File: config.mk
export PLATFORM = ihp-sg13g2
export DESIGN_NAME = seq_divider
export DESIGN_NICKNAME = d
export VERILOG_FILES = /design/src/rtl/seq_divider.sv
export SDC_FILE = /design/constraint.sdc
export NUM_CORES = 1
export LEC_CHECK = 0
export BUFFER_PORTS_ARGS = -buffer_cell sg13g2_buf_2
export CAP_MARGIN = 30
export CORE_MARGIN = 25
export CORE_UTILIZATION = 55
export CTS_CLUSTER_DIAMETER = 50
export DETAILED_ROUTE_END_ITERATION = 10
export PLACE_DENSITY = 0.78
export SLEW_MARGIN = 20
export SYNTH_ARGS = -nofsm -noshare
export SYNTH_HDL_FRONTEND = slang
export SYNTH_SLANG_ARGS = --single-unit
File: constraint.sdc
create_clock -name clk -period 1.33 [get_ports clk]
set_input_delay 0.133 -clock clk [delete_from_list [all_inputs] [get_ports clk]]
set_output_delay 0.133 -clock clk [all_outputs]
set_load 0.01 [all_outputs]
File: src/rtl/seq_divider.sv
// Sequential restoring divider: one quotient bit per clock with a start/busy/done handshake.
// Define SEQ_DIV_SIGNED_EN for two's-complement truncating division; unsigned otherwise.
module seq_divider #(
  parameter int N = 4
) (
  input  logic         clk,
  input  logic         reset,
  input  logic         start,
  input  logic [N-1:0] a,
  input  logic [N-1:0] b,
  output logic         busy,
  output logic         done,
  output logic [N-1:0] q,
  output logic [N-1:0] r,
  output logic         dbz
);

  typedef enum logic [1:0] {IDLE, RUN, DONE} state_t;

  localparam int CW = $clog2(N + 1);

  state_t        state;
  state_t        state_next;
  logic [CW-1:0] cnt;
  logic [N-1:0]  dvd;
  logic [N-1:0]  div;
  logic [N-1:0]  rem;
  logic [N:0]    rem_shift;
  logic [N:0]    rem_diff;
  logic [N:0]    rem_next;
  logic [N-1:0]  dvd_next;
  logic          ge;
  logic          accept;
  logic          last;
  logic          rem_unused;
  logic [N-1:0]  a_mag;
  logic [N-1:0]  b_mag;
  logic [N-1:0]  q_fix;
  logic [N-1:0]  r_fix;

  assign accept = start && ((state == IDLE) || (state == DONE));
  assign last   = (cnt == CW'(1));

  // The shifted partial remainder carries one extra bit so compare/subtract never overflow.
  always_comb begin
    rem_shift = {rem, dvd[N-1]};
    rem_diff  = rem_shift - {1'b0, div};
    ge        = (rem_shift >= {1'b0, div});
    rem_next  = ge ? rem_diff : rem_shift;
    dvd_next  = {dvd[N-2:0], ge};
  end

  assign rem_unused = rem_next[N];

`ifdef SEQ_DIV_SIGNED_EN
  logic neg_q;
  logic neg_r;

  assign a_mag = a[N-1] ? -a : a;
  assign b_mag = b[N-1] ? -b : b;
  assign q_fix = neg_q ? -dvd_next : dvd_next;
  assign r_fix = neg_r ? -rem_next[N-1:0] : rem_next[N-1:0];

  // Result signs are fixed at acceptance and applied on the final RUN edge.
  always_ff @(posedge clk) begin
    if (reset) begin
      neg_q <= 1'b0;
      neg_r <= 1'b0;
    end else if (accept && (b != '0)) begin
      neg_q <= a[N-1] ^ b[N-1];
      neg_r <= a[N-1];
    end
  end
`else
  assign a_mag = a;
  assign b_mag = b;
  assign q_fix = dvd_next;
  assign r_fix = rem_next[N-1:0];
`endif

  always_ff @(posedge clk) begin
    if (reset) begin
      state <= IDLE;
    end else begin
      state <= state_next;
    end
  end

  always_comb begin
    state_next = state;
    busy       = 1'b0;
    done       = 1'b0;
    case (state)
      IDLE: begin
        if (start) begin
          state_next = (b != '0) ? RUN : DONE;
        end
      end
      RUN: begin
        busy = 1'b1;
        if (last) begin
          state_next = DONE;
        end
      end
      DONE: begin
        done = 1'b1;
        if (start) begin
          state_next = (b != '0) ? RUN : DONE;
        end else begin
          state_next = IDLE;
        end
      end
      default: state_next = IDLE;
    endcase
  end

  // A zero divisor skips the iteration and publishes the saturated result straight away.
  always_ff @(posedge clk) begin
    if (reset) begin
      dvd <= '0;
      div <= '0;
      rem <= '0;
      cnt <= '0;
      q   <= '0;
      r   <= '0;
      dbz <= 1'b0;
    end else if (accept) begin
      if (b != '0) begin
        dvd <= a_mag;
        div <= b_mag;
        rem <= '0;
        cnt <= CW'(N);
      end else begin
        q   <= '1;
        r   <= a;
        dbz <= 1'b1;
      end
    end else if (state == RUN) begin
      dvd <= dvd_next;
      rem <= rem_next[N-1:0];
      cnt <= cnt - CW'(1);
      if (last) begin
        q   <= q_fix;
        r   <= r_fix;
        dbz <= 1'b0;
      end
    end
  end

endmodule

# After elaboration in Yosys (flattened, before gate mapping)
# Cells that the tools add are included.
# classes
mux	29
reduce_logical	10
magnitude_cmp	1
n_eq_ne	7
addsub	2
# op_table
operator	count
4-bit 2-to-1 mux	15
3-bit 2-to-1 mux	3
2-bit 2-to-1 mux	4
1-bit 2-to-1 mux	6
2-bit inequality test (second input constant)	3
2-bit one-hot mux with 3 select lines	1
2-bit AND reduction	3
5-bit by 4-bit greater-or-equal comparator with 1-bit output	1
2-bit nonzero test	2
4-bit nonzero test	1
4-bit subtractor	1
3-bit by 1-bit == test with 1-bit output (second input constant)	1
3-bit AND reduction	1
3-bit by 1-bit subtractor with 3-bit output (second input constant)	1
2-bit by 1-bit == test with 1-bit output (second input constant)	1
2-bit == test (second input constant)	1
2-bit zero test	1
2-bit by 1-bit inequality test with 1-bit output (second input constant)	1
1-bit logical AND	1
1-bit logical OR	1
# totals
register_bits	26
output_inout_bits	11
inputBits	11
word_cells	57

# Longest topological paths before layout
# Gate-level depths: netlist of run 1.
# depth
ltp_word	5
mapped_depth	7
ltp_nobuf	6

# Worst setup path before layout of run 1
# No wires, ideal clock.
# synth_timing
path_type	reg-to-reg
from	reg div[0]
to	reg r[3]
arrival_time_ps	961
stages_incl_launch_ff	7
path_buffers	0
path_slack_ps	234
required_time_ps	1195
setup_ps	135
cell_sequence	dfrbpq_1 > nor2b_2 > a21o_2 > nand2_2 > a221oi_1 > a21oi_1 > nor4_2
# synth_between
elab_chain_cells	5
word_cells_on_any_way	6
# synth_lines
item	line_no	source
start: declaration	26	logic [N-1:0] div;
start signal: assignment	130	div <= b_mag;
4-bit subtractor / 5-bit by 4-bit greater-or-equal comparator with 1-bit output (equally long branches)	47, 48	
4-bit 2-to-1 mux (*)	49	rem_next = ge ? rem_diff : rem_shift;
4-bit 2-to-1 mux (*)	142	if (last) begin
4-bit 2-to-1 mux (*)	138	end else if (state == RUN) begin
4-bit 2-to-1 mux (*)	127	end else if (accept) begin
end signal: assignment	144	r <= r_fix;
end: declaration	14	output logic [N-1:0] r,
# Every way passes the cells marked *; elsewhere a longest branch is shown, timed or not. The select of a mux whose other input is x is not followed.
# A chain may end at the register's enable or synchronous reset.

# Worst setup path after layout of run 1
# Ends and elaborated chain as after synthesis.

==> impl_results.md, run 1 <==
- Vias in the first global route: 1386
- RSZ-0062 raised after global routing: no
- WS Path Type: register to register
- PwrDens: 516 nW/µm²
- Max Cap Viol: 0
- Final WL: 5.37 mm
- Max Fclk: 0.793 GHz
- Dpl ws: 0.0561 ns
- Slew at the pin with the worst max-slew slack: 0.347 ns
- CTS tree: done
- Final cell count without fillers: 239
- Mapped Cells: 178
- CTS H-tree depth: 2
- Die height: 120 µm
- Ports: 22
- Initial antenna violation count: 0
- Slew Viols, Final: 0
- Share of cells above drive strength 1: 15.9%
- Initial Utilization: 57.1%
- DRT iter0 DRCs: 151
- Part of the Yosys area used for sequential elements: 47.1%
- Die area: 14400 µm²
- Minimum clock period: 1.26 ns
- Synth unique cells: 31
- Period utilization: 94.8%
- Final core utilization: 67.7%
- Die Wd: 120 µm
- Clock buffer depth: 2
- Max-fanout violation count: 0
- Row Count: 18
- Routing usage on Metal3: 8.18%
- Clock insertion delay at the later pin of the skew report: 0.20 ns
- Worst VDD drop: 3480 µV
- Status: finished, final reports clean
- Final Hold Fails: 0
- Final setup margin: 0.0696 ns
- Gr usage total: 5.36%
- Ys Warns: 1
- Worst path arrival time: 1.32 ns
- Clock Pin Slew Worst Setup and Hold Paths: 0.05 ns
- Initial DRT Pass Iterations: 4
- Largest net degree at the start of global routing: 9
- N_diodes: 0
- Final nets: 250
- Final Skew: 0.00734 ns
- Average cell area after synthesis: 15.2 µm²
- Startpoint Class: register
- Vias: 1428
- CORE AREA: 4740 µm²
- Required time worst endpoint: 1.39 ns
- TritonCTS Sinks: 26
- Input/output buffers: 21
- Final setup violation count: 0
- Max FO, Critical Path: 5
- Vias per cell: 5.97
- Cts-stage hold buffer count: 0
- HP Class: input port to register
- CTS root buf: buf_4
- Flops & latches, synth: 26
- Congestion Overflow GR: 0
- Total number of tap cells: 0
- CTS buffer count: 5
- Synth Cell Area: 2700 µm²
- Routed len/inst: 22.5 µm
- Max_slew headroom: 86.1%
- DP HPWL: 4.45 mm
- Top Usage Layer GRT: Metal2
- DRT antenna net count: 0
- Min Hold Slack: 0.0872 ns
- Metal4 Resource Use GR: 0.132%
- CP Capture Type: register
- Leakage power: 108 nW
- Metal2 Resource Use GR: 13.8%
- DRC errors left: 0
- Synth-to-Final Area Change: 18.6%
- Setup TNS Final: 0 ns
- Final Wtd Congestion: 0.496
- Dpl cells: 231
- First-pass GRT wire length: 8.51 mm
power by group:
group | switching [mW] | internal [mW]
Combinational | 0.130 | 0.0812
Sequential | 0.0223 | 1.11
Clock | 0.168 | 0.144
cell usage in the layout, fill, tap and decap left out, drive strengths merged, types with 4 or more instances in the layout:
| master | count |
|---|---|
| inv | 22 |
| a22oi | 6 |
| a21oi | 17 |
| nor4 | 5 |
| nand4 | 4 |
| nor3 | 9 |
| nor2 | 18 |
| o21ai | 10 |
| a221oi | 10 |
| nand2 | 12 |
| nand2b | 5 |
| buf | 42 |
| nor2b | 8 |
| dfrbpq | 26 |
| tiehi | 26 |
final cells by class:
cell class | instances | area (µm²)
Clock inverter | 2 | 10.9
Fill cell | 245 | 1530
Sequential cell | 26 | 1270
Multi-Input combinational cell | 123 | 1240
Timing Repair Buffer | 37 | 310
Clock buffer | 5 | 72.6
Tie cell | 26 | 189
Inverter | 20 | 109
cells in the mapped netlist:
| cell type | number | area [µm²] |
|---|---|---|
| nor3_1 | 9 | 81.6 |
| a21o_2 | 1 | 14.5 |
| buf_1 | 6 | 43.5 |
| a221oi_1 | 10 | 145 |
| buf_4 | 2 | 29.0 |
| nand2_2 | 1 | 10.9 |
| a21oi_1 | 15 | 136 |
| a21oi_2 | 2 | 29.0 |
| nand4_1 | 4 | 43.5 |
| nand3_1 | 3 | 27.2 |
| or2_1 | 2 | 18.1 |
| a21o_1 | 1 | 12.7 |
| nand2b_1 | 4 | 36.3 |
| tiehi | 1 | 7.26 |
| nor2b_2 | 1 | 12.7 |
| xnor2_1 | 3 | 43.5 |
| or3_1 | 2 | 25.4 |
| and2_1 | 2 | 18.1 |
| or4_2 | 1 | 16.3 |
| inv_1 | 20 | 109 |
| nor2b_1 | 7 | 63.5 |
| nor4_2 | 2 | 43.5 |
| and3_1 | 3 | 38.1 |
| dfrbpq_1 | 26 | 1270 |
| or2_2 | 1 | 10.9 |
| a22oi_1 | 6 | 65.1 |
| o21ai_1 | 10 | 90.7 |
| nor2_1 | 18 | 131 |
| nand2_1 | 11 | 79.8 |
| nand2b_2 | 1 | 14.5 |
| nor4_1 | 3 | 32.7 |
flip-flops by register name, indices dropped and copies added, names as in the netlist:
| name | cells |
|---|---|
| div | 4 |
| state | 2 |
| r | 4 |
| rem | 4 |
| q | 4 |
| cnt | 3 |
| dvd | 4 |
| dbz | 1 |
metal layers:
metal / wire, µm / up-vias
Metal1: - / 743
Metal3: 2330 / 54
Metal5: 0 / -
Metal2: 2820 / 631
Metal4: 223 / 0
cell families (layout without fill, tap and decap cells):
| family | Yosys count | count (layout) | synth area share [%] |
|---|---|---|---|
| flip-flops | 26 | 26 | 47.1 |
| XOR/XNOR | 3 | 3 | 1.61 |
| other | 1 | 26 | 0.268 |
| buffers and inverters | 28 | 64 | 6.71 |
| AND/OR/NAND/NOR | 75 | 75 | 26.0 |
| AO/OA/AOI/OAI | 45 | 45 | 18.2 |
worst paths after layout:
path / from / endpoint / slack, ns / cells past startpoint
setup / recovery: div[0] / r[3] / 0.07 / 7
hold / removal: reset / state[1] / 0.09 / 2
setup reg to reg: div[0] / r[3] / 0.07 / 7
hold reg to reg: dbz / dbz / 0.29 / 2
critical path, cell delays in order (launching register included):
cell      delay (ns)
dfrbpq_1        0.21
nor2b_2         0.17
a21o_2          0.16
nand2_2         0.06
a221oi_1        0.16
buf_2           0.13
a21oi_1         0.08
nor4_2          0.14
what timing repair did:
item                                    4_1_cts  5_1_grt
setup buffers                                 0        1
resized for setup                             0        0
endpoints found under the setup margin        0        3
stage by stage:
step           cell area (µm²)  power (mW)
2_1_floorplan             2880        1.28
3_3_place_gp              3110        1.34
3_5_place_dp              3110        1.35
4_1_cts                   3200        1.66
5_1_grt                   3210        1.72
6_report                  3210        1.66
Power figures use the tool's default switching activity.
==> run 2: changes to the inputs <==
--- a/config.mk
+++ b/config.mk
@@ -5,13 +5,15 @@
 export SDC_FILE = /design/constraint.sdc
 export NUM_CORES = 1
 export LEC_CHECK = 0
+export ABC_AREA = 1
 export BUFFER_PORTS_ARGS = -buffer_cell sg13g2_buf_2
 export CAP_MARGIN = 30
 export CORE_MARGIN = 25
 export CORE_UTILIZATION = 55
 export CTS_CLUSTER_DIAMETER = 50
+export CTS_CLUSTER_SIZE = 8
 export DETAILED_ROUTE_END_ITERATION = 10
-export PLACE_DENSITY = 0.78
+export PLACE_DENSITY = 0.79
 export SLEW_MARGIN = 20
 export SYNTH_ARGS = -nofsm -noshare
 export SYNTH_HDL_FRONTEND = slang
==> run 2 against run 1 <==
Effect of this change: combinational power rose by 27%; clock skew is 0.0062 ns higher; fmax up 4.4%; die area decreased by 6.0%; sequential power is essentially flat; largest power group unchanged; cell count fell by 9.6%; register-to-register slack better by 0.05 ns; sequential share of layout area increased by 4.4 points; synthesized cell count shrank 11%; clock-buffer cell count unchanged.
==> impl_results.md, run 2 <==
- Gr usage total: 4.69%
- CTS root buf: buf_2
- RSZ-0062 raised after global routing: no
- Commonest cells post-synth: 26 x dfrbpq_1, 22 x o21ai_1, 18 x nand2_1
- DRT iter0 DRCs: 82
- Cells along the critical path: inv_4 > nor2_2 > o21ai_1 > nand2_1 > nand2_2 > nand2_2 > nand2_2 > nor2_2 > nand2_1 > o21ai_1 > nor2_1 > nor2_1
- Clock insertion delay at the later pin of the skew report: 0.20 ns
- Leakage power: 95.6 nW
- CP Depth: 12
- Max-fanout violation count: 0
- CTS H-tree depth: 2
- Kind of cell adding the most delay to the critical path: simple AND/OR/NAND/NOR gates
- Initial DRT Pass Iterations: 4
- Dpl ws: 0.0979 ns
- Initial antenna violation count: 0
- Min-Delay Path Depth: 3
- Synth Flop Type: dfrbpq_1
- Ports: 22
- Dpl cells: 209
- Vias: 1152
- PwrDens: 578 nW/µm²
- N_diodes: 0
- Share of the synthesized area in the top cell type: 52.5%
- Flops & latches, synth: 26
- Metal2 WL: 2.60 mm
- Status: finished, final reports clean
- DRC errors left: 0
- Part of the Yosys area used for sequential elements: 52.5%
- CP max-delay cell: dfrbpq_1
- Slew at the pin with the worst max-slew slack: 0.220 ns
- Period utilization: 90.8%
- Metal4 wire len: 191 µm
- DRT antenna net count: 0
- Final WL: 4.42 mm
- Worst VDD drop: 4660 µV
- Synth-to-Final Area Change: 18.8%
- Min Hold Slack: 0.106 ns
- Average cell area after synthesis: 15.4 µm²
- Final setup violation count: 0
- Max Cap Viol: 0
- DP HPWL: 3.62 mm
- CP Buf/Inv Count: 1
- Vias per cell: 5.33
- Top post-synthesis cells by area: dfrbpq_1 52%, o21ai_1 8.2%, a21oi_1 6.0%, nand2_1 5.4%, nor2_1 4.8%
- WS Path Type: register to register
- Metal3 WL post-DR: 1.63 mm
- First-pass GRT wire length: 7.17 mm
- CORE AREA: 4230 µm²
- CTS tree: done
- Final Skew: 0.0135 ns
- CTS buffer count: 5
- Die area: 13600 µm²
- Most common cell on crit path: nand2_2
- Die Wd: 116 µm
- Ys Warns: 1
- Post-CTS Resized: 0
- Most numerous cell in the Yosys netlist: dfrbpq_1
- Required time worst endpoint: 1.40 ns
- Total number of tap cells: 0
- Final cell count without fillers: 216
- Final setup margin: 0.123 ns
- Max Fclk: 0.828 GHz
- Worst path arrival time: 1.28 ns
- Area leader, netlist: dfrbpq_1
- Synth unique cells: 22
- Mapped Cells: 158
- Cts-stage hold buffer count: 0
- Final Hold Fails: 0
- CP Capture Type: register
- Share of cells above drive strength 1: 19.4%
- Final Wtd Congestion: 0.477
- Clock Pin Slew Worst Setup and Hold Paths: 0.07 ns
- HP Class: input port to register
- Row Count: 17
- Die height: 116 µm
- Congestion Overflow GR: 0
- Filler Cell Count: 222
- Largest net degree at the start of global routing: 9
- Max FO, Critical Path: 4
- Clock buffer depth: 2
- Post-CTS setup repair buffer count: 0
- Max_slew headroom: 91.2%
- TritonCTS Sinks: 26
- Routed len/inst: 20.4 µm
- Initial Utilization: 57.4%
- Commonest non-fill, non-tap cells in the layout: 26 x buf_2, 26 x dfrbpq_1, 26 x tiehi
- Depth of the worst register-to-register path: 12
- Pwr Total: 1.67 mW
- Vias in the first global route: 1215
- Slew Viols, Final: 0
- Startpoint Class: register
- Synth Cell Area: 2430 µm²
- Minimum clock period: 1.21 ns
- Final nets: 227
- Input/output buffers: 21
- Setup TNS Final: 0 ns
- Slowest stage delay, CP: 0.24 ns
run 2: cell count changes in the layout (fill, tap and decap cells not counted), moves of 5 or more:
cell	delta
a221oi_1	-6
nand2_2	+5
a22oi_1	-6
o21ai_1	+12
nor2b_1	-5
nand2_1	+7
buf_4	-5
nor3_1	-7
buf_1	-5
nor2_2	+5
run 2: final cells by class:
| type | count | area [µm²] | share of cell area (%) |
|---|---|---|---|
| Sequential cell | 26 | 1270 | 44.2 |
| Multi-Input combinational cell | 106 | 980 | 34.0 |
| Timing Repair Buffer | 30 | 256 | 8.87 |
| Tie cell | 26 | 189 | 6.54 |
| Inverter | 21 | 131 | 4.53 |
| Clock buffer | 5 | 45.4 | 1.57 |
| Clock inverter | 2 | 10.9 | 0.377 |
run 2: worst reg2reg max path: cells and delay by family (launching register included):
family / cells / stage delay [ns]
AND/OR/NAND/NOR: 9 / 0.62
buffers and inverters: 1 / 0.04
flip-flops: 1 / 0.24
AO/OA/AOI/OAI: 2 / 0.17
run 2: cells by family (layout without fill, tap and decap cells):
kind of cell | after synthesis | after routing | synth area share, %
flip-flops | 26 | 26 | 52.5
XOR/XNOR | 6 | 6 | 3.59
AND/OR/NAND/NOR | 58 | 58 | 20.2
other | 1 | 26 | 0.299
buffers and inverters | 25 | 58 | 6.88
AO/OA/AOI/OAI | 42 | 42 | 16.6
run 2: final timing paths:
kind	startpoint	end	slack [ns]
setup / recovery	div[0]	rem[1]	0.12
hold reg to reg	q[3]	q[3]	0.32
setup reg to reg	div[0]	rem[1]	0.12
hold / removal	b[0]	div[0]	0.11
run 2: stage by stage:
step	area (µm²)	util (%)
floorplan	2610	-
global placement	2830	66.9
detailed placement	2830	66.9
CTS	2880	68.3
global route	2880	68.3
finish	2880	68.3
run 2: where the power goes:
group          internal [mW]  switching (mW)  total, mW
clock network         0.0802           0.155      0.236
registers               1.13          0.0301       1.16
logic                 0.0980           0.171      0.269
run 2: layer usage:
metal / GRT usage [%] / share of wire (%) / vias up
Metal1: - / - / 626
Metal2: 12.7 / 59 / 483
Metal3: 6.68 / 37 / 43
Metal4: 0.135 / 4.3 / 0
Metal5: 0 / 0 / -
==> run 3: changes to the inputs <==
--- a/config.mk
+++ b/config.mk
@@ -5,15 +5,14 @@
 export SDC_FILE = /design/constraint.sdc
 export NUM_CORES = 1
 export LEC_CHECK = 0
-export ABC_AREA = 1
 export BUFFER_PORTS_ARGS = -buffer_cell sg13g2_buf_2
 export CAP_MARGIN = 30
 export CORE_MARGIN = 25
-export CORE_UTILIZATION = 55
+export CORE_UTILIZATION = 45
 export CTS_CLUSTER_DIAMETER = 50
 export CTS_CLUSTER_SIZE = 8
 export DETAILED_ROUTE_END_ITERATION = 10
-export PLACE_DENSITY = 0.79
+export PLACE_DENSITY = 0.66
 export SLEW_MARGIN = 20
 export SYNTH_ARGS = -nofsm -noshare
 export SYNTH_HDL_FRONTEND = slang
==> run 3 against run 2 <==
Effect of this change: sequential share of layout area shrank 4.4 points; setup slack got worse by 0.040 ns; register-to-register slack worse by 0.04 ns; critical path depth is 5 lower; utilization is 13 points lower; combinational power fell by 22%; clock power up 32%; non-clock buffer count is 6 higher; fmax down 3.2%; largest cell class unchanged.
==> impl_results.md, run 3 (synthesis gave the netlist of run 1 again) <==
- Max_slew headroom: 88.0%
- RSZ-0062 raised after global routing: no
- CP Capture Type: register
- Initial antenna violation count: 0
- Min Hold Slack: 0.112 ns
- Final Wtd Congestion: 0.499
- Clock Pin Slew Worst Setup and Hold Paths: 0.05 ns
- Metal3 WL post-DR: 2.37 mm
- Reg-to-Reg Start: div[0]
- Initial Utilization: 46.6%
- CORE AREA: 5810 µm²
- Leakage power: 175 nW
- Vias in the first global route: 1356
- Max-fanout violation count: 0
- CTS H-tree depth: 2
- Post-route cell area: 3200 µm²
- Die area: 16300 µm²
- Input/output buffers: 21
- Vias per cell: 5.95
- Slew at the pin with the worst max-slew slack: 0.300 ns
- CTS tree: done
- Worst path arrival time: 1.31 ns
- N_diodes: 0
- Slew Viols, Final: 0
- Final Hold Fails: 0
- Final Skew: 0.00390 ns
- First-pass GRT wire length: 8.27 mm
- Row Count: 20
- Vias: 1417
- DRT antenna net count: 0
- CTS root buf: buf_4
- Initial DRT Pass Iterations: 5
- Gr usage total: 4.65%
- Worst VDD drop: 2250 µV
- WS Path Type: register to register
- Congestion Overflow GR: 0
- Max Cap Viol: 0
- Minimum clock period: 1.25 ns
- DP HPWL: 4.27 mm
- Worst setup path startpoint: div[0]
- Status: finished, final reports clean
- Final setup margin: 0.0829 ns
- Commonest non-fill, non-tap cells in the layout: 26 x dfrbpq_1, 26 x tiehi, 22 x inv_1, 22 x buf_2, 18 x nor2_1
- Final setup violation count: 0
- Startpoint Class: register
- CTS buffer count: 5
- Clock buffer depth: 2
- Largest net degree at the start of global routing: 9
- DP Area: 3100 µm²
- Total number of tap cells: 0
- PwrDens: 516 nW/µm²
- TritonCTS Sinks: 26
- DRT iter0 DRCs: 75
- Final cell count without fillers: 238
- Ports: 22
- Dpl ws: 0.0730 ns
- Cts-stage hold buffer count: 0
- Die Wd: 128 µm
- Synth-to-Final Area Change: 18.4%
- Period utilization: 93.8%
- Max FO, Critical Path: 5
- Required time worst endpoint: 1.40 ns
- Share of cells above drive strength 1: 16.0%
- HP Class: input port to register
- DRC errors left: 0
- Metal4 wire len: 219 µm
- Clock insertion delay at the later pin of the skew report: 0.20 ns
- Metal2 WL: 2.70 mm
- Final nets: 249
- Hold Path Origin: reset
- Max Fclk: 0.802 GHz
- Dpl cells: 230
- Die height: 128 µm
- Setup TNS Final: 0 ns
- Final WL: 5.29 mm
- Routed len/inst: 22.2 µm
==> run 3: cell types whose count changed in the layout (fill, tap and decap cells not counted), moves of 6 or more <==
| cell | before | now |
|---|---|---|
| a221oi_1 | 4 | 10 |
| a22oi_1 | 0 | 6 |
| nand2_1 | 18 | 11 |
| nor3_1 | 2 | 9 |
| o21ai_1 | 22 | 10 |
==> run 3: final timing paths <==
| path | cells after the start | slack (ns) | endpoint |
|---|---|---|---|
| max | 7 | 0.08 | r[3] |
| min | 2 | 0.11 | cnt[2] |
| max reg2reg | 7 | 0.08 | r[3] |
| min reg2reg | 2 | 0.30 | dbz |
==> run 3: critical path, stage by stage, from the launching register on <==
cell and delay, ns:
dfrbpq_1 0.20, nor2b_2 0.16, a21o_2 0.16, nand2_2 0.07, a221oi_1 0.17, buf_2 0.13
a21oi_1 0.08, nor4_2 0.13
==> run 3: area by class of cell <==
class	instances	area (µm²)
clock buffers	5	72.6
tie cells	26	189
multi-input cells	123	1240
inverters	20	109
repair buffers	36	301
fillers	334	2610
flip-flops and latches	26	1270
clock inverters	2	10.9
==> run 3: through the flow <==
stage,util (%),power [mW]
2_1_floorplan,-,1.28
3_3_place_gp,53.5,1.34
3_5_place_dp,53.5,1.35
4_1_cts,54.9,1.66
5_1_grt,55.1,1.72
6_report,55.1,1.65
==> run 3: power breakdown <==
part           internal (mW)  switching [mW]  total, mW
sequential              1.11          0.0207       1.13
combinational         0.0813           0.127      0.209
clock                  0.144           0.168      0.312
total                   1.34           0.316       1.65
==> run 3: repair_timing <==
item | CTS | global route
endpoints found under the setup margin | 0 | 2
setup buffers | 0 | 1
resized for setup | 0 | 1
==> run 3: per-layer routing <==
metal   up-vias  GRT usage [%]  share of wire, %
Metal4        0              0               4.1
Metal3       42           7.25                45
Metal2      639           11.9                51
Metal1      736              -                 -
Metal5        -              0                 0
